The PDK used here is ASAP7 with modified .lib files: the timing, capacitance and power values were changed, while the .lef, .gds and wire RC files are unchanged. All results below are for the modified .lib, and differ from what the original PDK gives.

===== src/rtl/led_frame_regs.sv =====
// led_frame_regs: double-buffered LED framebuffer with blink and scroll.
// Ports: clk12MHz, reset (sync, high); bus addr/wdata/wen/ren/rdata;
//   leds1..leds4 are registered column patterns, bit = 1 lights the LED.
module led_frame_regs #(
  parameter int BLINK_DIV  = 22,
  parameter int SCROLL_DIV = 21
) (
  input  logic        clk12MHz,
  input  logic        reset,
  input  logic [1:0]  addr,
  input  logic [31:0] wdata,
  input  logic        wen,
  input  logic        ren,
  output logic [31:0] rdata,
  output logic [7:0]  leds1,
  output logic [7:0]  leds2,
  output logic [7:0]  leds3,
  output logic [7:0]  leds4
);

  typedef enum logic {
    S_IDLE,
    S_PEND
  } state_t;

  state_t r_state;
  state_t w_state_nxt;

  logic [31:0]           r_front;
  logic [31:0]           r_back;
  logic [31:0]           r_mask;
  logic [3:1]            r_ctrl;
  logic [11:0]           r_frame_ctr;
  logic [7:0]            r_fcnt;
  logic [BLINK_DIV-1:0]  r_blink_ctr;
  logic                  r_phase;
  logic [SCROLL_DIV-1:0] r_scroll_ctr;
  logic [31:0]           r_leds;
  logic [31:0]           r_rdata;

  logic        w_boundary;
  logic        w_ctrl_wr;
  logic        w_swap_wr;
  logic        w_swap_go;
  logic        w_tick;
  logic        w_pending;
  logic [31:0] w_rot;
  logic [31:0] w_leds;
  logic [31:0] w_rd;

  assign w_boundary = &r_frame_ctr;
  assign w_ctrl_wr  = wen && (addr == 2'd1);
  assign w_swap_wr  = w_ctrl_wr && wdata[0];
  assign w_pending  = (r_state == S_PEND);
  assign w_tick     = r_ctrl[2] && (&r_scroll_ctr);

  // Left moves each column one slot toward col1; right the reverse.
  assign w_rot = r_ctrl[3] ? {r_front[23:0], r_front[31:24]}
                           : {r_front[7:0], r_front[31:8]};

  assign w_leds = r_front &
                  ~(r_mask & {32{r_ctrl[1] & r_phase}});

  // A SWAP written on the boundary cycle re-arms the FSM for next frame.
  always_comb begin
    w_state_nxt = r_state;
    w_swap_go   = 1'b0;
    unique case (r_state)
      S_IDLE: begin
        if (w_swap_wr) w_state_nxt = S_PEND;
      end
      S_PEND: begin
        if (w_boundary) begin
          w_swap_go = 1'b1;
          if (!w_swap_wr) w_state_nxt = S_IDLE;
        end
      end
    endcase
  end

  always_comb begin
    w_rd = 32'd0;
    unique case (addr)
      2'd0: w_rd = r_back;
      2'd1: w_rd = {28'd0, r_ctrl, w_pending};
      2'd2: w_rd = r_mask;
      2'd3: w_rd = {16'd0, r_fcnt, 6'd0, r_phase, w_pending};
    endcase
  end

  always_ff @(posedge clk12MHz) begin
    if (reset) begin
      r_state      <= S_IDLE;
      r_front      <= 32'd0;
      r_back       <= 32'd0;
      r_mask       <= 32'd0;
      r_ctrl       <= 3'd0;
      r_frame_ctr  <= 12'd0;
      r_fcnt       <= 8'd0;
      r_blink_ctr  <= '0;
      r_phase      <= 1'b0;
      r_scroll_ctr <= '0;
      r_leds       <= 32'd0;
      r_rdata      <= 32'd0;
    end else begin
      r_state     <= w_state_nxt;
      r_frame_ctr <= r_frame_ctr + 12'd1;
      r_blink_ctr <= r_blink_ctr + BLINK_DIV'(1);
      r_leds      <= w_leds;

      if (w_boundary) r_fcnt <= r_fcnt + 8'd1;
      if (&r_blink_ctr) r_phase <= ~r_phase;

      // Held at zero while disabled so re-enable starts a fresh period.
      if (r_ctrl[2]) r_scroll_ctr <= r_scroll_ctr + SCROLL_DIV'(1);
      else           r_scroll_ctr <= '0;

      // Swap beats a coincident scroll step.
      if (w_swap_go)   r_front <= r_back;
      else if (w_tick) r_front <= w_rot;

      if (wen && addr == 2'd0) r_back <= wdata;
      if (wen && addr == 2'd2) r_mask <= wdata;
      if (w_ctrl_wr)           r_ctrl <= wdata[3:1];

      if (ren) r_rdata <= w_rd;
    end
  end

  assign rdata = r_rdata;
  assign leds1 = r_leds[7:0];
  assign leds2 = r_leds[15:8];
  assign leds3 = r_leds[23:16];
  assign leds4 = r_leds[31:24];

endmodule


===== config.mk =====
export PLATFORM = asap7
export DESIGN_NAME = led_frame_regs
export DESIGN_NICKNAME = d
export VERILOG_FILES = /design/src/rtl/led_frame_regs.sv
export SDC_FILE = /design/constraint.sdc
export NUM_CORES = 1
export LEC_CHECK = 0
export ABC_AREA = 0
export BUFFER_PORTS_ARGS = -buffer_cell BUFx2_ASAP7_75t_R
export CAP_MARGIN = 20
export CORE_MARGIN = 1.2
export CORE_UTILIZATION = 50
export CORNER = TC
export DETAILED_ROUTE_END_ITERATION = 12
export HOLD_SLACK_MARGIN = 3.0
export PLACE_DENSITY = 0.71
export SKIP_CTS_REPAIR_TIMING = 1
export SLEW_MARGIN = 20
export SYNTH_ARGS = -nofsm -noshare
export SYNTH_HDL_FRONTEND = slang
export SYNTH_SLANG_ARGS = --single-unit
export TC_NLDM_LIB_FILES = /design/modified/asap7sc7p5t_AO_RVT_TT_nldm_211120.lib /design/modified/asap7sc7p5t_INVBUF_RVT_TT_nldm_220122.lib /design/modified/asap7sc7p5t_OA_RVT_TT_nldm_211120.lib /design/modified/asap7sc7p5t_SIMPLE_RVT_TT_nldm_211120.lib /design/modified/asap7sc7p5t_SEQ_RVT_TT_nldm_220123.lib

===== constraint.sdc =====
# times in ps, capacitances in fF
create_clock -name clk12MHz -period 970 [get_ports clk12MHz]
set_clock_uncertainty 5 [all_clocks]
set_input_delay 0 -clock clk12MHz [delete_from_list [all_inputs] [get_ports clk12MHz]]
set_output_delay 0 -clock clk12MHz [all_outputs]
set_load 5 [all_outputs]

===== asap7_excerpts/config.mk =====
# Excerpt of asap7/config.mk
# A value set with ?= is a default, which the design's own settings replace.
export DONT_USE_CELLS          = *x1p*_ASAP7* *xp*_ASAP7*
export DONT_USE_CELLS          += SDF* ICG*
export MIN_ROUTING_LAYER       ?= M2
export MIN_CLK_ROUTING_LAYER   ?= M4
export MAX_ROUTING_LAYER       ?= M7

===== asap7_excerpts/tech.lef =====
# Excerpt of asap7/lef/asap7_tech_1x_201209.lef
LAYER M2
  TYPE ROUTING ;
  DIRECTION HORIZONTAL ;
  WIDTH 0.018 ;
  PITCH 0.045 0.036 ;
END M2
LAYER M3
  TYPE ROUTING ;
  DIRECTION VERTICAL ;
  PITCH 0.036 ;
  WIDTH 0.018 ;
END M3
LAYER M4
  TYPE ROUTING ;
  DIRECTION HORIZONTAL ;
  PITCH 0.048 ;
  WIDTH 0.024 ;
END M4
LAYER M5
  TYPE ROUTING ;
  DIRECTION VERTICAL ;
  PITCH 0.048 ;
  WIDTH 0.024 ;
END M5
LAYER M6
  TYPE ROUTING ;
  DIRECTION HORIZONTAL ;
  PITCH 0.064 ;
  WIDTH 0.032 ;
END M6
LAYER M7
  TYPE ROUTING ;
  DIRECTION VERTICAL ;
  PITCH 0.064 ;
  WIDTH 0.032 ;
  TYPE ROUTING ;
  DIRECTION VERTICAL ;
END M7
# Excerpt of asap7/lef/asap7sc7p5t_28_R_1x_220121a.lef
SITE asap7sc7p5t
  CLASS CORE ;
  SIZE 0.054 BY 0.270 ;
END asap7sc7p5t

===== asap7_excerpts/setRC.tcl =====
# Excerpt of asap7/setRC.tcl
# kohm/um and fF/um, for estimates until the routed wires are extracted.
set_layer_rc -layer M2 -resistance 4.62311E-02 -capacitance 1.84542E-01
set_layer_rc -layer M3 -resistance 3.63251E-02 -capacitance 1.53955E-01
set_layer_rc -layer M4 -resistance 2.03083E-02 -capacitance 1.89434E-01
set_layer_rc -layer M5 -resistance 1.93005E-02 -capacitance 1.71593E-01
set_layer_rc -layer M6 -resistance 1.18619E-02 -capacitance 1.76146E-01
set_layer_rc -layer M7 -resistance 1.25311E-02 -capacitance 1.47030E-01
set_wire_rc -signal -resistance 3.23151E-02 -capacitance 1.73323E-01
set_wire_rc -clock -resistance 5.13971E-02 -capacitance 1.44549E-01

===== asap7_excerpts/modified/cells.lib =====
/* modified .lib: these are not the original PDK's values */
/* An excerpt, not the whole library; the values are the modified ones that the flow read. Cells:
   for some kinds of gate, the type with the most instances after synthesis of run 1. It also covers
   part of the worst setup path after synthesis of run 1. Some of that path's arcs have their delay
   table, with only the index points near the path's slews and loads. Of an arc's conditions, only
   those that set its delay on the path are kept. The other tables are samples, cut to their first
   index points. All files have the units and conditions of the first. Other cells, attributes and
   tables are omitted. */
/* /design/modified/asap7sc7p5t_AO_RVT_TT_nldm_211120.lib (modified) */
library (asap7sc7p5t_AO_RVT_TT_nldm_211120) {
  delay_model : table_lookup;
  capacitive_load_unit (1,ff);
  leakage_power_unit : "1pW";
  time_unit : "1ps";
  voltage_unit : "1V";
  input_threshold_pct_fall : 50;
  input_threshold_pct_rise : 50;
  nom_voltage : 0.7;
  output_threshold_pct_fall : 50;
  output_threshold_pct_rise : 50;
  slew_lower_threshold_pct_fall : 10;
  slew_lower_threshold_pct_rise : 10;
  slew_upper_threshold_pct_fall : 90;
  slew_upper_threshold_pct_rise : 90;
  lu_table_template (delay_template_7x7_x1) {
    variable_1 : input_net_transition;
    variable_2 : total_output_net_capacitance;
  }
  cell (AO21x1_ASAP7_75t_R) {
    area : 0.08748;
    leakage_power () {
      value : 86.1464;
    }
    pin (Y) {
      direction : output;
      function : "(A1 * A2) + (B)";
      timing () {
        related_pin : "A1";
        timing_sense : positive_unate;
        timing_type : combinational;
        cell_rise (delay_template_7x7_x1) {
          index_1 ("5, 10");
          index_2 ("0.72, 1.44");
          values ( \
            "21.7088, 25.9696", \
            "23.1512, 27.41" \
          );
        }
      }
    }
    pin (A1) {
      direction : input;
      capacitance : 0.45594;
      rise_capacitance : 0.45594;
      fall_capacitance : 0.448933;
    }
    pin (A2) {
      direction : input;
      capacitance : 0.467416;
      rise_capacitance : 0.467416;
      fall_capacitance : 0.46708;
    }
    pin (B) {
      direction : input;
      capacitance : 0.468004;
      rise_capacitance : 0.462898;
      fall_capacitance : 0.468004;
    }
  }
}
/* /design/modified/asap7sc7p5t_INVBUF_RVT_TT_nldm_220122.lib (modified) */
library (asap7sc7p5t_INVBUF_RVT_TT_nldm_211120) {
  lu_table_template (delay_template_7x7_x1) {
    variable_1 : input_net_transition;
    variable_2 : total_output_net_capacitance;
  }
  power_lut_template (power_template_7x7_x1) {
    variable_1 : input_transition_time;
    variable_2 : total_output_net_capacitance;
  }
  cell (BUFx2_ASAP7_75t_R) {
    area : 0.0729;
    leakage_power () {
      value : 55.9347;
    }
    pin (Y) {
      direction : output;
      function : "A";
      timing () {
        related_pin : "A";
        timing_sense : positive_unate;
        timing_type : combinational;
        cell_fall (delay_template_7x7_x1) {
          index_1 ("20, 40");
          index_2 ("1.44, 2.88, 5.76");
          values ( \
            "25.5027, 28.6964, 34.2566", \
            "32.3903, 35.7611, 41.4151" \
          );
        }
      }
      internal_power () {
        related_pin : "A";
        rise_power (power_template_7x7_x1) {
          index_1 ("5, 10, 20");
          index_2 ("1.44, 2.88, 5.76");
          values ( \
            "0.125131, 0.131115, 0.136518", \
            "0.122507, 0.127994, 0.134113", \
            "0.117044, 0.120547, 0.124476" \
          );
        }
      }
    }
    pin (A) {
      direction : input;
      capacitance : 0.454137;
      rise_capacitance : 0.454137;
      fall_capacitance : 0.454095;
    }
  }
  cell (INVx1_ASAP7_75t_R) {
    area : 0.04374;
    leakage_power () {
      value : 43.9966;
    }
    pin (Y) {
      direction : output;
      function : "!A";
      timing () {
        related_pin : "A";
        timing_sense : negative_unate;
        timing_type : combinational;
        cell_rise (delay_template_7x7_x1) {
          index_1 ("5, 10, 20");
          index_2 ("0.72, 1.44");
          values ( \
            "8.91022, 12.6952", \
            "11.2222, 14.9845", \
            "14.9552, 19.6965" \
          );
        }
      }
    }
    pin (A) {
      direction : input;
      capacitance : 0.477345;
      rise_capacitance : 0.477345;
      fall_capacitance : 0.477128;
    }
  }
}
/* /design/modified/asap7sc7p5t_OA_RVT_TT_nldm_211120.lib (modified) */
library (asap7sc7p5t_OA_RVT_TT_nldm_211120) {
  lu_table_template (delay_template_7x7_x1) {
    variable_1 : input_net_transition;
    variable_2 : total_output_net_capacitance;
  }
  power_lut_template (power_template_7x7_x1) {
    variable_1 : input_transition_time;
    variable_2 : total_output_net_capacitance;
  }
  cell (OA211x2_ASAP7_75t_R) {
    area : 0.11664;
    leakage_power () {
      value : 120.419;
    }
    pin (Y) {
      direction : output;
      function : "(A1 * B * C) + (A2 * B * C)";
      timing () {
        related_pin : "A1";
        timing_sense : positive_unate;
        timing_type : combinational;
        cell_rise (delay_template_7x7_x1) {
          index_1 ("5, 10, 20");
          index_2 ("1.44, 2.88, 5.76");
          values ( \
            "27.6122, 32.0065, 39.3433", \
            "29.0911, 33.4909, 40.819", \
            "32.3396, 36.7236, 44.0301" \
          );
        }
      }
      internal_power () {
        related_pin : "C";
        when : "(!A1 * A2 * B)";
        rise_power (power_template_7x7_x1) {
          index_1 ("5, 10, 20");
          index_2 ("1.44, 2.88");
          values ( \
            "0.151434, 0.156409", \
            "0.149848, 0.154934", \
            "0.148719, 0.153415" \
          );
        }
      }
    }
    pin (A1) {
      direction : input;
      capacitance : 0.37095;
      rise_capacitance : 0.367173;
      fall_capacitance : 0.37095;
    }
    pin (A2) {
      direction : input;
      capacitance : 0.39285;
      rise_capacitance : 0.392655;
      fall_capacitance : 0.39285;
    }
    pin (B) {
      direction : input;
      capacitance : 0.299297;
      rise_capacitance : 0.299297;
      fall_capacitance : 0.294537;
    }
    pin (C) {
      direction : input;
      capacitance : 0.307385;
      rise_capacitance : 0.307385;
      fall_capacitance : 0.300851;
    }
  }
}
/* /design/modified/asap7sc7p5t_SIMPLE_RVT_TT_nldm_211120.lib (modified) */
library (asap7sc7p5t_SIMPLE_RVT_TT_nldm_211120) {
  lu_table_template (delay_template_7x7_x1) {
    variable_1 : input_net_transition;
    variable_2 : total_output_net_capacitance;
  }
  cell (AND2x2_ASAP7_75t_R) {
    area : 0.08748;
    pin (Y) {
      direction : output;
      function : "(A * B)";
      timing () {
        related_pin : "B";
        timing_sense : positive_unate;
        timing_type : combinational;
        cell_rise (delay_template_7x7_x1) {
          index_1 ("10, 20, 40");
          index_2 ("1.44, 2.88, 5.76");
          values ( \
            "30.3005, 35.4923, 44.5218", \
            "34.6897, 39.8432, 48.8995", \
            "42.0273, 47.3067, 56.4673" \
          );
        }
      }
    }
    pin (A) {
      direction : input;
      capacitance : 0.401161;
      rise_capacitance : 0.401161;
      fall_capacitance : 0.390185;
    }
    pin (B) {
      direction : input;
      capacitance : 0.436847;
      rise_capacitance : 0.436601;
      fall_capacitance : 0.436847;
    }
  }
  cell (AND3x1_ASAP7_75t_R) {
    area : 0.08748;
    leakage_power () {
      value : 42.3192;
    }
    pin (Y) {
      direction : output;
      function : "(A * B * C)";
    }
    pin (A) {
      direction : input;
      capacitance : 0.489497;
      rise_capacitance : 0.488955;
      fall_capacitance : 0.489497;
    }
    pin (B) {
      direction : input;
      capacitance : 0.459002;
      rise_capacitance : 0.459002;
      fall_capacitance : 0.449114;
    }
    pin (C) {
      direction : input;
      capacitance : 0.458401;
      rise_capacitance : 0.458401;
      fall_capacitance : 0.4476;
    }
  }
  cell (NAND2x1_ASAP7_75t_R) {
    area : 0.08748;
    leakage_power () {
      value : 61.1278;
    }
    pin (Y) {
      direction : output;
      function : "(!A) + (!B)";
      timing () {
        related_pin : "A";
        timing_sense : negative_unate;
        timing_type : combinational;
        cell_rise (delay_template_7x7_x1) {
          index_1 ("5, 10, 20");
          index_2 ("0.72, 1.44");
          values ( \
            "11.6224, 14.9423", \
            "13.5436, 16.9725", \
            "17.6408, 21.005" \
          );
        }
      }
    }
    pin (A) {
      direction : input;
      capacitance : 1.02979;
      rise_capacitance : 1.02979;
      fall_capacitance : 0.99213;
    }
    pin (B) {
      direction : input;
      capacitance : 1.02994;
      rise_capacitance : 1.0284;
      fall_capacitance : 1.02994;
    }
  }
  cell (NOR2x1_ASAP7_75t_R) {
    area : 0.08748;
    leakage_power () {
      value : 61.5471;
    }
    pin (Y) {
      direction : output;
      function : "(!A * !B)";
      timing () {
        related_pin : "A";
        timing_sense : negative_unate;
        timing_type : combinational;
        cell_rise (delay_template_7x7_x1) {
          index_1 ("5, 10, 20");
          index_2 ("0.72, 1.44, 2.88");
          values ( \
            "10.5406, 13.727, 20.0043", \
            "12.2483, 15.4599, 21.7698", \
            "14.9596, 18.5332, 24.877" \
          );
        }
      }
    }
    pin (A) {
      direction : input;
      capacitance : 0.831129;
      rise_capacitance : 0.799907;
      fall_capacitance : 0.831129;
    }
    pin (B) {
      direction : input;
      capacitance : 0.844259;
      rise_capacitance : 0.844259;
      fall_capacitance : 0.842209;
    }
  }
  cell (OR3x1_ASAP7_75t_R) {
    area : 0.08748;
    leakage_power () {
      value : 62.2355;
    }
    pin (Y) {
      direction : output;
      function : "(A) + (B) + (C)";
      timing () {
        related_pin : "B";
        timing_sense : positive_unate;
        timing_type : combinational;
        cell_fall (delay_template_7x7_x1) {
          index_1 ("20, 40, 80");
          index_2 ("1.44, 2.88, 5.76");
          values ( \
            "51.8298, 60.7314, 76.1731", \
            "58.6158, 67.5905, 83.0824", \
            "69.0108, 78.3009, 94.2515" \
          );
        }
      }
    }
    pin (A) {
      direction : input;
      capacitance : 0.437717;
      rise_capacitance : 0.437717;
      fall_capacitance : 0.436165;
    }
    pin (B) {
      direction : input;
      capacitance : 0.409266;
      rise_capacitance : 0.40089;
      fall_capacitance : 0.409266;
    }
    pin (C) {
      direction : input;
      capacitance : 0.409478;
      rise_capacitance : 0.40032;
      fall_capacitance : 0.409478;
    }
  }
  cell (OR5x1_ASAP7_75t_R) {
    area : 0.11664;
    pin (Y) {
      direction : output;
      function : "(A) + (B) + (C) + (D) + (E)";
      timing () {
        related_pin : "D";
        timing_sense : positive_unate;
        timing_type : combinational;
        cell_fall (delay_template_7x7_x1) {
          index_1 ("10, 20, 40");
          index_2 ("0.72, 1.44");
          values ( \
            "68.7388, 75.5544", \
            "71.7702, 78.5589", \
            "77.0941, 83.9026" \
          );
        }
      }
    }
    pin (A) {
      direction : input;
      capacitance : 0.382329;
      rise_capacitance : 0.382329;
      fall_capacitance : 0.38132;
    }
    pin (B) {
      direction : input;
      capacitance : 0.347554;
      rise_capacitance : 0.339035;
      fall_capacitance : 0.347554;
    }
    pin (C) {
      direction : input;
      capacitance : 0.346324;
      rise_capacitance : 0.337562;
      fall_capacitance : 0.346324;
    }
    pin (D) {
      direction : input;
      capacitance : 0.346791;
      rise_capacitance : 0.33821;
      fall_capacitance : 0.346791;
    }
    pin (E) {
      direction : input;
      capacitance : 0.374399;
      rise_capacitance : 0.365197;
      fall_capacitance : 0.374399;
    }
  }
  cell (XOR2x2_ASAP7_75t_R) {
    area : 0.16038;
    leakage_power () {
      value : 155.542;
    }
    pin (Y) {
      direction : output;
      function : "(A * !B) + (!A * B)";
      timing () {
        related_pin : "B";
        timing_sense : negative_unate;
        timing_type : combinational;
        when : "A";
        cell_rise (delay_template_7x7_x1) {
          index_1 ("40, 80");
          index_2 ("1.44, 2.88, 5.76");
          values ( \
            "70.6574, 76.904, 87.4421", \
            "84.2426, 90.3792, 100.909" \
          );
        }
      }
    }
    pin (A) {
      direction : input;
      capacitance : 0.782711;
      rise_capacitance : 0.713275;
      fall_capacitance : 0.782711;
    }
    pin (B) {
      direction : input;
      capacitance : 0.826226;
      rise_capacitance : 0.826226;
      fall_capacitance : 0.819686;
    }
  }
}
/* /design/modified/asap7sc7p5t_SEQ_RVT_TT_nldm_220123.lib (modified) */
library (asap7sc7p5t_SEQ_RVT_TT_nldm_220123) {
  lu_table_template (delay_template_7x7) {
    variable_1 : input_net_transition;
    variable_2 : total_output_net_capacitance;
  }
  power_lut_template (passive_power_template_7x1) {
    variable_1 : input_transition_time;
  }
  cell (DFFHQNx1_ASAP7_75t_R) {
    area : 0.2916;
    leakage_power () {
      value : 188.384;
    }
    pin (QN) {
      direction : output;
      function : "IQN";
      timing () {
        related_pin : "CLK";
        timing_sense : non_unate;
        timing_type : rising_edge;
        cell_fall (delay_template_7x7) {
          index_1 ("5, 10");
          index_2 ("0.72, 1.44, 2.88, 5.76");
          values ( \
            "52.206, 58.2235, 67.7866, 82.0769", \
            "54.2056, 60.2215, 69.7856, 84.0763" \
          );
        }
      }
    }
    pin (CLK) {
      direction : input;
      capacitance : 0.356052;
      rise_capacitance : 0.35585;
      fall_capacitance : 0.356052;
      internal_power () {
        when : "(!D * !QN)";
        fall_power (passive_power_template_7x1) {
          index_1 ("5, 10");
          values ( \
            "0.441854, 0.439212" \
          );
        }
      }
    }
    pin (D) {
      direction : input;
      capacitance : 0.419117;
      rise_capacitance : 0.419117;
      fall_capacitance : 0.41678;
    }
    ff (IQN,IQNN) {
      clocked_on : "CLK";
      next_state : "!D";
    }
  }
}

Results with the modified .lib:
* Yosys cells after proc, flatten, opt, wreduce, memory -nomap -nowiden
Index checks and enable logic that the tools add are counted.
** Operators by class
- $add $sub $neg :: 4
- Equal/unequal tests :: 3
- Mux-type cells :: 9
- Bitwise gates (word level) :: 7
- Reduce and logical (&&, ||, !) cells :: 11
** Operators by type and width (count)
- 32-bit case mux with 4 select lines :: 1
- 32-bit 2-to-1 mux :: 3
- 32-bit bitwise AND :: 2
- 32-bit NOT :: 1
- 22-bit by 1-bit adder with 22-bit output (second input constant) :: 1
- 22-bit AND reduction :: 1
- 21-bit by 1-bit adder with 21-bit output (second input constant) :: 1
- 21-bit AND reduction :: 1
- 12-bit by 1-bit adder with 12-bit output (second input constant) :: 1
- 12-bit AND reduction :: 1
- 8-bit by 1-bit adder with 8-bit output (second input constant) :: 1
- 1-bit logical AND :: 5
- 2-bit == test (second input constant) :: 2
- 1-bit 2-to-1 mux :: 4
- 1-bit NOT :: 3
- 2-bit by 1-bit == test with 1-bit output (second input constant) :: 1
- 2-bit zero test :: 1
- 1-bit case mux with 2 select lines :: 1
- 2-bit nonzero test :: 1
- 2-bit OR reduction :: 1
- 1-bit bitwise AND :: 1
** Word-level totals
- Register bits after elaboration :: 228
- Bits of input ports :: 38
- Output and inout port bits :: 64
- Logic and storage cells :: 46

* Longest topological paths before layout
Gate-level depths: netlist of run 1.
- Word-level depth :: 6
- Depth in mapped cells :: 8
- Mapped depth without buffers :: 5

* Worst setup path after synthesis of run 1
No wires, ideal clock.
- Path kind :: reg-to-reg
- Start :: register r_frame_ctr[3]
- End :: register r_fcnt[5]
- Library setup time :: 23.2 ps
- Arrival time :: 407.8 ps
- Required time :: 941.8 ps
- Slack :: 533.9 ps
- Cell stages (with the launch flop) :: 7
- Buffers on the path :: 1
- Period minus slack after synthesis :: 436.1 ps
- Cell sequence :: DFFHQNx1 -> OR5x1 -> BUFx2 -> OR4x1 -> OR3x1 -> XOR2x2 -> AND2x2
** Between the ends
- Word-level cells in the longest chain between the ends :: 1
** Ends and longest elaborated chain
- start, declared :: RTL line 33 : logic [11:0] r_frame_ctr;
- start signal, assigned :: RTL line 107 : r_frame_ctr <= r_frame_ctr + 12'd1;
- 12-bit AND reduction :: RTL line 51 : assign w_boundary = &r_frame_ctr;
- end signal, assigned :: RTL line 111 : if (w_boundary) r_fcnt <= r_fcnt + 8'd1;
- end, declared :: RTL line 34 : logic [7:0] r_fcnt;
Every way passes these cells.
A chain may end at the register's enable or synchronous reset.

* Final worst setup path of run 1
- Start :: register r_frame_ctr[3]
- End :: register r_front[30]
** Between the ends
- Word-level cells in the longest chain between the ends :: 4
- Elaborated cells between the ends (all ways) :: 5
- Classes of those cells :: mux: 3; reduce/logical: 2
** Ends and longest elaborated chain
- 12-bit AND reduction (*) :: RTL line 51
- 1-bit 2-to-1 mux (*) :: RTL line 73 : if (w_boundary) begin
- 1-bit 2-to-1 mux (*) :: RTL line 68 : unique case (r_state)
- 32-bit 2-to-1 mux or 2-bit nonzero test (tied branches)
- end signal, assigned :: RTL line 119 : if (w_swap_go) r_front <= r_back;
- end signal, assigned :: RTL line 120 : else if (w_tick) r_front <= w_rot;
- end, declared :: RTL line 29 : logic [31:0] r_front;
Mark *: on every way between the ends. The rest lies on a longest branch, timed or not.

* Cells and area after synthesis of run 1, for the excerpt's cell types
** Instances and area
- DFFHQNx1 :: count 228, total area 66.485 µm²
- BUFx2 :: count 207, total area 15.090 µm²
- NAND2x1 :: count 151, total area 13.209 µm²
- OA211x2 :: count 136, total area 15.863 µm²
- INVx1 :: count 106, total area 4.636 µm²
- OR3x1 :: count 101, total area 8.835 µm²
- AND3x1 :: count 37, total area 3.237 µm²
- AND2x2 :: count 35, total area 3.062 µm²
- AO21x1 :: count 30, total area 2.624 µm²
- XOR2x2 :: count 21, total area 3.368 µm²
- OR5x1 :: count 7, total area 0.816 µm²
- NOR2x1 :: count 3, total area 0.262 µm²
- types not in the excerpt (10) :: count 167, total area 18.050 µm²
- total :: count 1229, total area 155.539 µm²

* Worst setup path after synthesis of run 1, arc by arc
No wires, ideal clock.
** Start of the path
- Path kind :: reg-to-reg
- Launch clock arrival :: 0.0 ps
** Arcs
- DFFHQNx1 :: arc CLK to QN, transitions rise to fall, input slew 0.0 ps, fanout 3, output load 1.96 fF, cell delay 59.7 ps, output arrival 59.7 ps
- OR5x1 :: arc D to Y, transitions fall to fall, input slew 32.9 ps, fanout 1, output load 0.45 fF, cell delay 72.7 ps, output arrival 132.4 ps
- BUFx2 :: arc A to Y, transitions fall to fall, input slew 21.3 ps, fanout 6, output load 3.22 fF, cell delay 29.8 ps, output arrival 162.2 ps
- OR4x1 :: arc B to Y, transitions fall to fall, input slew 16.7 ps, fanout 7, output load 3.42 fF, cell delay 74.3 ps, output arrival 236.5 ps
- OR3x1 :: arc B to Y, transitions fall to fall, input slew 48.6 ps, fanout 6, output load 3.61 fF, cell delay 73.8 ps, output arrival 310.4 ps
- XOR2x2 :: arc B to Y, transitions fall to rise, input slew 47.0 ps, fanout 1, output load 0.44 fF, cell delay 68.7 ps, output arrival 379.1 ps
- AND2x2 :: arc B to Y, transitions rise to rise, input slew 14.9 ps, fanout 1, output load 0.42 fF, cell delay 28.8 ps, output arrival 407.8 ps
** End of the path
- Arrival time :: 407.8 ps
- Required time :: 941.8 ps
- Slack :: 533.9 ps

Results with the modified .lib:
==> results.json, run 1 <==
{
  "drt-m2-wl_mm": 1.209,
  "cp_max_fo": 37,
  "wl_m4_um": 258,
  "fill_cells": 1451,
  "nets": 1403,
  "grt_pass1_vias": 8823,
  "die_w_um": 20.04,
  "drc": 0,
  "grt_max_degree": 108,
  "placed_cell_area_um2": 152.0,
  "design_area_um2": 174.5,
  "wl_mm": 3.220,
  "core_area_um2": 303.3,
  "total_power_mw": 0.4527,
  "clockBufferDepth": 3,
  "yosys_warnings": 1,
  "irDropWorstVdd_v": 0.0008383,
  "vias": 10920,
  "layout_commonest_cell": "BUFx2",
  "ios": 102,
  "root_buffer": "BUFx4",
  "path_class": "flip-flop to flip-flop",
  "power_density_mw_per_mm2": 2595,
  "finalSetupTns_ps": 0,
  "syn_nets": 1267,
  "crit_buf_inv": 2,
  "multi_input_area_um2": 69.07,
  "final_cells": 1511,
  "numCtsBuffers": 27,
  "post-route-min-period_ps": 525.8,
  "timing_worst_slew_pin_value_ps": 221.3,
  "route.antenna.remaining_nets": 0,
  "rsz0062_at_grt": "false",
  "synth.distinct_cells": 22,
  "synthCells": 1229,
  "m3_wirelength_mm": 1.638,
  "cts_tree": "done",
  "relSlewSlack_pct": 30.86,
  "routabilityCongestion": 0.5432,
  "cpPeakStageDelay_ps": 99,
  "synthesis.area_um2": 155.5,
  "area.sequential_um2": 66.50,
  "finalSetupViolations": 0,
  "synthToLayoutAreaGrowth_pct": 12.18,
  "ys_ff_latch": 228,
  "grt_pass1_wl_mm": 4.586,
  "port_buffers": 101,
  "vias_per_cell": 7.227,
  "die_y_um": 20.04,
  "track_usage_pct": 8.590,
  "start_kind": "flip-flop",
  "cp.arrival_ps": 602,
  "final_cell_mix": "319 x BUFx2, 227 x DFFHQNx1, 151 x NAND2x1, 136 x OA211x2, 105 x INVx1",
  "path_delay_family": "simple AND/OR/NAND/NOR gates",
  "antenna_cells": 0,
  "synth-seq-area-share_pct": 42.74,
  "drv_cap": 0,
  "synth_area_per_cell_um2": 0.1266,
  "clock_sinks": 228,
  "die-area_um2": 401.5,
  "fmax_mhz": 1902,
  "worstPathRequired_ps": 1046,
  "hp-class": "input port to flip-flop",
  "p_leak_nw": 110.0,
  "drive_above_1_share_pct": 45.34,
  "start_util_pct": 51.29,
  "hpwl_mm": 1.989,
  "post-place-cells": 1256,
  "path_cells": "OR5x1, OR4x1, NOR3x2, BUFx16f, BUFx3, OR3x1, AND4x1",
  "gr-total-overflow": 0,
  "cp_slowest_cell": "OR5x1",
  "final_hold_viol_count": 0,
  "cts.clk_slew.worst_paths_ps": 15,
  "row_count": 64,
  "dp_worst_setup_slack_ps": 385.1,
  "drt_iter0_drc": 321,
  "worst_slack_ps": 444.2,
  "clk_latency_ps": 104,
  "status": "finished, final reports clean",
  "endpoint_kind": "flip-flop",
  "cts.htree.levels": 1,
  "slew_viol_final": 0,
  "post-route-period-util_pct": 54.21,
  "firstDrtPassIters": 4,
  "wl_per_cell_um": 2.131
}
area by class of cell:
| cell class | count | share of cell area (%) |
|---|---|---|
| multi-input cells | 685 | 39.58 |
| well taps | 128 | 2.139 |
| repair buffers | 317 | 13.60 |
| clock buffers | 47 | 3.886 |
| flip-flops and latches | 228 | 38.11 |
| inverters | 106 | 2.682 |
flip-flops by register name (all words and copies together) (netlist names), 12 cells and up:
register,cells
r_blink_ctr,22
r_leds,32
r_mask,32
r_scroll_ctr,21
r_front,32
rdata,32
r_back,32
r_frame_ctr,12
kinds of logic (layout without fill, tap and decap cells):
kind of cell | Yosys count | after routing | synth area share [%]
AO/OA/AOI/OAI | 251 | 251 | 18.31
AND/OR/NAND/NOR | 412 | 412 | 23.83
flip-flops | 228 | 228 | 42.74
XOR/XNOR | 22 | 22 | 2.268
buffers and inverters | 316 | 470 | 12.85
metal layers:
metal	vias to the layer above	GRT usage, %	part of all wire, %
M1	4299	-	-
M2	5910	20.01	38
M3	596	17.16	51
M4	115	2.398	8.0
M5	0	2.167	3.5
M6	0	0	0
M7	-	0	0
final timing paths:
check | startpoint | endpoint | slack (ps) | depth (start not counted)
setup / recovery | r_frame_ctr[3] | r_front[30] | 444 | 7
hold / removal | wen | r_ctrl[2] | 4 | 5
setup reg to reg | r_frame_ctr[3] | r_front[30] | 444 | 7
hold reg to reg | rdata[9] | rdata[9] | 65 | 1
metrics by stage:
| step | utilization, % | hold WS, ps |
|---|---|---|
| final | 57.53 | 3.762 |
| after global routing | 57.53 | 4.014 |
| after CTS | 52.37 | -75.85 |
| after detailed placement | 50.13 | 30.77 |
| after global placement | 50.13 | 30.48 |
| after floorplan | - | 12.67 |
cells in the mapped netlist:
cell type	number	area [µm²]
AOI211x1	9	1.575
NOR2x1	3	0.2624
AND4x1	32	3.266
DFFHQNx1	228	66.48
OA21x2	32	3.266
BUFx3	3	0.2624
AND2x2	35	3.062
INVx1	106	4.636
XNOR2x2	1	0.1604
OA211x2	136	15.86
OR4x1	10	1.021
OAI21x1	43	5.016
AND3x1	37	3.237
OR3x1	101	8.835
OR2x2	35	3.062
NOR3x2	1	0.2916
XOR2x2	21	3.368
AO22x1	1	0.1312
NAND2x1	151	13.21
BUFx2	207	15.09
OR5x1	7	0.8165
AO21x1	30	2.624
power by group:
| part | internal [mW] | switching (mW) | leakage (nW) |
|---|---|---|---|
| Combinational | 0.0257 | 0.0263 | 65.0 |
| Sequential | 0.222 | 0.00673 | 41.4 |
| Clock | 0.0920 | 0.0798 | 3.61 |
| Total | 0.340 | 0.113 | 110 |
worst reg2reg max path, delay by kind of cell, from the launching register on:
family,cells,stage delay [ps]
flip-flops,1,67
AND/OR/NAND/NOR,5,327
buffers and inverters,2,106
(Power assumes the default switching activity.)
==> run 2, diff against run 1 <==
--- a/config.mk
+++ b/config.mk
@@ -5,7 +5,7 @@
 export SDC_FILE = /design/constraint.sdc
 export NUM_CORES = 1
 export LEC_CHECK = 0
-export ABC_AREA = 0
+export ABC_AREA = 1
 export BUFFER_PORTS_ARGS = -buffer_cell BUFx2_ASAP7_75t_R
 export CAP_MARGIN = 20
 export CORE_MARGIN = 1.2
==> constraint.sdc (replaced) <==
# times in ps, capacitances in fF
create_clock -name clk12MHz -period 529 [get_ports clk12MHz]
set_clock_uncertainty 5 [all_clocks]
set_input_delay 0 -clock clk12MHz [delete_from_list [all_inputs] [get_ports clk12MHz]]
set_output_delay 0 -clock clk12MHz [all_outputs]
set_load 5 [all_outputs]
Results with the modified .lib:
==> run 2 against run 1 <==
Count of clock-buffer cells in the layout up 4. Maximum frequency up 32%. Non-clock buffer count down 22. Hold slack better by 3.2 ps. Total power up 85%. Routed wire length up 3.9%. Clock power up 94%. Cell count up 17%. Critical endpoint is now r_front[10]. Synthesized area up 11%. Sequential share of layout area down 3.5 points.
==> results.json, run 2 <==
{
  "post-route-period-util_pct": 75.02,
  "vias_per_cell": 6.625,
  "post-route-min-period_ps": 396.9,
  "numCtsBuffers": 29,
  "grt_pass1_wl_mm": 5.008,
  "final_cells": 1763,
  "firstDrtPassIters": 4,
  "die_w_um": 21.00,
  "drc": 0,
  "ys_ff_latch": 228,
  "post-route-util_pct": 56.54,
  "slew_viol_final": 0,
  "path_class": "flip-flop to flip-flop",
  "cts.htree.levels": 1,
  "synth_largest_area_cell": "DFFHQNx1",
  "relSlewSlack_pct": 25.11,
  "syn_nets": 1513,
  "synthToLayoutAreaGrowth_pct": 11.15,
  "nets": 1644,
  "start_kind": "flip-flop",
  "drt_iter0_drc": 265,
  "p_leak_nw": 118.2,
  "layout_commonest_cell": "INVx1",
  "synth-seq-area-share_pct": 38.44,
  "async_flop_share_pct": 0,
  "hp-class": "input port to flip-flop",
  "worstPathRequired_ps": 604,
  "r2r_cells": 9,
  "cp_max_fo": 72,
  "final_hold_viol_count": 0,
  "grt_max_degree": 73,
  "wl_per_cell_um": 1.898,
  "root_buffer": "BUFx4",
  "grt_pass1_vias": 9950,
  "timing_worst_slew_pin_value_ps": 239.7,
  "routabilityCongestion": 0.5485,
  "rrSetupSlack_ps": 132,
  "route.antenna.remaining_nets": 0,
  "antenna_cells": 0,
  "rsz0062_at_grt": "false",
  "drt-m2-wl_mm": 1.394,
  "wl_m4_um": 287,
  "synthTopCellsByArea": "DFFHQNx1 38%, BUFx2 7.8%, INVx1 7.6%",
  "yosysMostFrequentCell": "INVx1",
  "post-place-cells": 1530,
  "gr-total-overflow": 0,
  "clockBufferDepth": 3,
  "worst_slack_ps": 132.1,
  "fmax_mhz": 2520,
  "die-area_um2": 441.0,
  "clock_sinks": 228,
  "power_density_mw_per_mm2": 4356,
  "synth_area_per_cell_um2": 0.1173,
  "cp.arrival_ps": 472,
  "synth_common_cells": "301 x INVx1, 228 x DFFHQNx1, 186 x BUFx2",
  "m3_wirelength_mm": 1.554,
  "port_buffers": 101,
  "ios": 102,
  "cts_tree": "done",
  "synth.distinct_cells": 27,
  "hold_path_depth": 7,
  "drv_cap": 0,
  "hpwl_mm": 2.172,
  "finalSetupTns_ps": 0,
  "wl_mm": 3.346,
  "core_area_um2": 340.1,
  "irDropWorstVdd_v": 0.001266,
  "cts.clk_slew.worst_paths_ps": 15,
  "final_cell_mix": "300 x INVx1, 294 x BUFx2, 226 x DFFHQNx1, 127 x NOR2x1, 119 x NAND2x1",
  "die_y_um": 21.00,
  "yosysTopAreaCellShare_pct": 38.44,
  "drive_above_1_share_pct": 31.28,
  "finalSetupViolations": 0,
  "dp_worst_setup_slack_ps": 166.4,
  "vias": 11680,
  "row_count": 68,
  "yosys_warnings": 1,
  "clk_latency_ps": 104,
  "synthCells": 1475,
  "endpoint_kind": "flip-flop",
  "track_usage_pct": 8.630,
  "synthesis.area_um2": 173.0,
  "start_util_pct": 50.87,
  "status": "finished, final reports clean",
  "synth_flop_cell": "DFFHQNx1"
}
run 2: cell types whose count changed after synthesis, sizes merged, moves of 35 or more:
cell	previous run	this run
NOR3	1	38
INV	106	301
NOR2	3	130
AO21	30	93
AOI21	0	51
OA211	136	101
OAI21	43	85
OR3	101	9
run 2: kinds of logic after synthesis:
family / after synthesis / synth area share (%)
xor+xnor: 2 / 0.1854
flops: 228 / 38.44
simple gates: 356 / 20.30
buf+inv: 496 / 15.94
compound gates: 393 / 25.14
run 2: cell type report:
| type | instances | area (µm²) |
|---|---|---|
| repair buffers | 295 | 22.25 |
| multi-input cells | 751 | 78.92 |
| inverters | 301 | 13.21 |
| well taps | 136 | 3.966 |
| flip-flops and latches | 228 | 66.53 |
| clock buffers | 51 | 7.275 |
| fillers | 1780 | 147.8 |
| clock inverters | 1 | 0.1166 |
run 2: power by group:
part	internal, mW	leakage [nW]	total, mW	switching [mW]
logic	0.0363	72.7	0.0884	0.0521
registers	0.407	41.4	0.415	0.00817
clock network	0.181	4.00	0.334	0.153
run 2: routing by layer:
layer	up-vias	GRT usage, %	part of all wire [%]
M7	-	0	0
M6	0	0	0
M5	0	2.053	3.3
M4	99	2.257	8.6
M3	519	16.36	46
M2	6238	21.47	42
M1	4824	-	-
run 2: worst paths after layout:
path                         from         endpoint
hold reg to reg   r_blink_ctr[14]  r_blink_ctr[14]
setup reg to reg   r_frame_ctr[0]      r_front[10]
setup / recovery   r_frame_ctr[0]      r_front[10]
hold / removal           wdata[9]        r_mask[9]
run 2: through the flow:
stage	power [mW]	instance area [µm²]	hold WS, ps
2_1_floorplan	0.4916	173.0	18.41
3_3_place_gp	0.4992	171.5	45.94
3_5_place_dp	0.4998	171.5	45.72
4_1_cts	0.8262	178.9	-67.04
5_1_grt	0.8638	192.3	3.816
6_report	0.8376	192.3	6.962
run 2: worst max-delay path, stage by stage (launching register included):
cell and delay (ps):
DFFHQNx1 77, NOR2x2 26, NAND2x2 30, NOR3x2 27
NAND3x2 22, BUFx6f 46, OAI21x1 27, INVx1 21
NOR2x1 15, AOI21x1 18
==> run 3, diff against run 2 <==
==> constraint.sdc (replaced) <==
# times in ps, capacitances in fF
create_clock -name clk12MHz -period 375 [get_ports clk12MHz]
set_clock_uncertainty 5 [all_clocks]
set_input_delay 0 -clock clk12MHz [delete_from_list [all_inputs] [get_ports clk12MHz]]
set_output_delay 0 -clock clk12MHz [all_outputs]
set_load 5 [all_outputs]
Results with the modified .lib:
==> run 3 against run 2 <==
Cell count up 0.34%. Critical path depth unchanged. Sequential share of layout area fell by 0.33 points. Combinational power rose by 41%. Die area stayed put. Critical endpoint is now r_front[8].
==> results.json, run 3 (synthesis gave the netlist of run 2 again) <==
{
  "status": "finished, final reports clean",
  "r2r-end": "r_front[8]",
  "clock_sinks": 228,
  "path_class": "flip-flop to flip-flop",
  "hpwl_mm": 2.235,
  "finalSetupTns_ps": 0,
  "wl_mm": 3.301,
  "root_buffer": "BUFx4",
  "irDropWorstVdd_v": 0.002310,
  "endpoint_kind": "flip-flop",
  "finalSetupViolations": 0,
  "clk_latency_ps": 105,
  "r2r_cells": 9,
  "cp.arrival_ps": 428,
  "worstPathRequired_ps": 451,
  "final_cell_mix": "300 x INVx1, 281 x BUFx2, 226 x DFFHQNx1, 127 x NOR2x1, 119 x NAND2x1",
  "vias_per_cell": 6.634,
  "row_count": 68,
  "timing_worst_slew_pin_value_ps": 211.1,
  "wl_per_cell_um": 1.866,
  "grt_pass1_vias": 10091,
  "layout_commonest_cell": "INVx1",
  "final_hold_viol_count": 0,
  "start_kind": "flip-flop",
  "routabilityCongestion": 0.5516,
  "nets": 1649,
  "drt_iter0_drc": 300,
  "vias": 11735,
  "ios": 102,
  "critPathLaunch": "r_frame_ctr[0]",
  "cts_tree": "done",
  "post-route-period-util_pct": 93.83,
  "track_usage_pct": 8.580,
  "start_util_pct": 50.87,
  "die_w_um": 21.00,
  "rsz0062_at_grt": "false",
  "p_leak_nw": 119.6,
  "route.antenna.remaining_nets": 0,
  "numCtsBuffers": 28,
  "relSlewSlack_pct": 34.04,
  "grt_pass1_wl_mm": 4.998,
  "cts.htree.levels": 1,
  "clockBufferDepth": 3,
  "cts.clk_slew.worst_paths_ps": 15,
  "m3_wirelength_mm": 1.578,
  "firstDrtPassIters": 4,
  "grt_max_degree": 66,
  "antenna_cells": 0,
  "die_y_um": 21.00,
  "total_power_mw": 1.242,
  "core_area_um2": 340.1,
  "rrSetupSlack_ps": 23,
  "drive_above_1_share_pct": 31.54,
  "setup.worst_path.end": "r_front[8]",
  "slew_viol_final": 0,
  "wl_m4_um": 252,
  "fmax_mhz": 2842,
  "gr-total-overflow": 0,
  "power_density_mw_per_mm2": 6397,
  "rr_startpoint": "r_frame_ctr[0]",
  "post-route-min-period_ps": 351.9,
  "synthToLayoutAreaGrowth_pct": 12.21,
  "drc": 0,
  "drt-m2-wl_mm": 1.395,
  "drv_cap": 0,
  "fill_cells": 1781,
  "port_buffers": 101,
  "die-area_um2": 441.0,
  "hp-class": "input port to flip-flop",
  "cp_max_fo": 39
}
run 3: cell count changes in the layout (fill, tap and decap cells not counted):
cell	delta
BUFx3	+6
INVx6	-1
INVx3	+3
BUFx8	-1
BUFx10	+10
BUFx6f	+2
BUFx2	-13
run 3: where the power goes:
group | internal [mW] | leakage [nW] | switching, mW | total [mW]
registers | 0.573 | 41.4 | 0.0106 | 0.584
clock network | 0.310 | 4.92 | 0.223 | 0.532
logic | 0.0515 | 73.3 | 0.0739 | 0.125
total | 0.935 | 120 | 0.307 | 1.24
run 3: cell type report:
type	count	area, µm²	area share [%]
repair buffers	301	22.92	11.81
flip-flops and latches	228	66.53	34.27
well taps	136	3.966	2.043
multi-input cells	751	78.92	40.66
inverters	301	13.21	6.805
clock inverters	3	0.2187	0.1127
clock buffers	49	8.340	4.297
run 3: worst min path at each step:
stage | from | to | slack, ps | cells past startpoint
final | wdata[11] | r_back[11] | 5 | 7
after global placement | wdata[0] | r_state | 47 | 4
after floorplan | wdata[0] | r_state | 18 | 3
after CTS | wdata[0] | r_state | -66 | 4
after global routing | wdata[11] | r_back[11] | 3 | 7
after detailed placement | wdata[0] | r_state | 46 | 4
run 3: layer usage:
metal	part of all wire [%]	GRT usage, %	up-vias
M1	-	-	4835
M2	42	21.66	6296
M3	48	16.48	514
M4	7.6	2.088	90
M5	2.3	1.563	0
M6	0	0	0
M7	0	0	-
run 3: worst max-delay path: stages, from the launching register on:
cell and delay, ps:
DFFHQNx1 77, NOR2x2 26, NAND2x2 30, NOR3x2 27
NAND3x2 27, BUFx6f 42, OAI21x1 19, INVx1 20
NOR2x1 14, AOI21x1 17
run 3: per-stage QoR:
| stage | setup WS, ps | area [µm²] | hold WS, ps | std cells | util (%) |
|---|---|---|---|---|---|
| after CTS | 36.88 | 181.2 | -66.32 | 1592 | 53.28 |
| after global placement | 44.45 | 172.6 | 46.81 | 1540 | 50.77 |
| after floorplan | 57.71 | 173.0 | 18.41 | 1475 | - |
| after global routing | 9.036 | 194.1 | 3.138 | 1769 | 57.08 |
| final | 23.15 | 194.1 | 5.130 | 1769 | 57.08 |
| after detailed placement | 39.81 | 172.6 | 46.30 | 1540 | 50.77 |
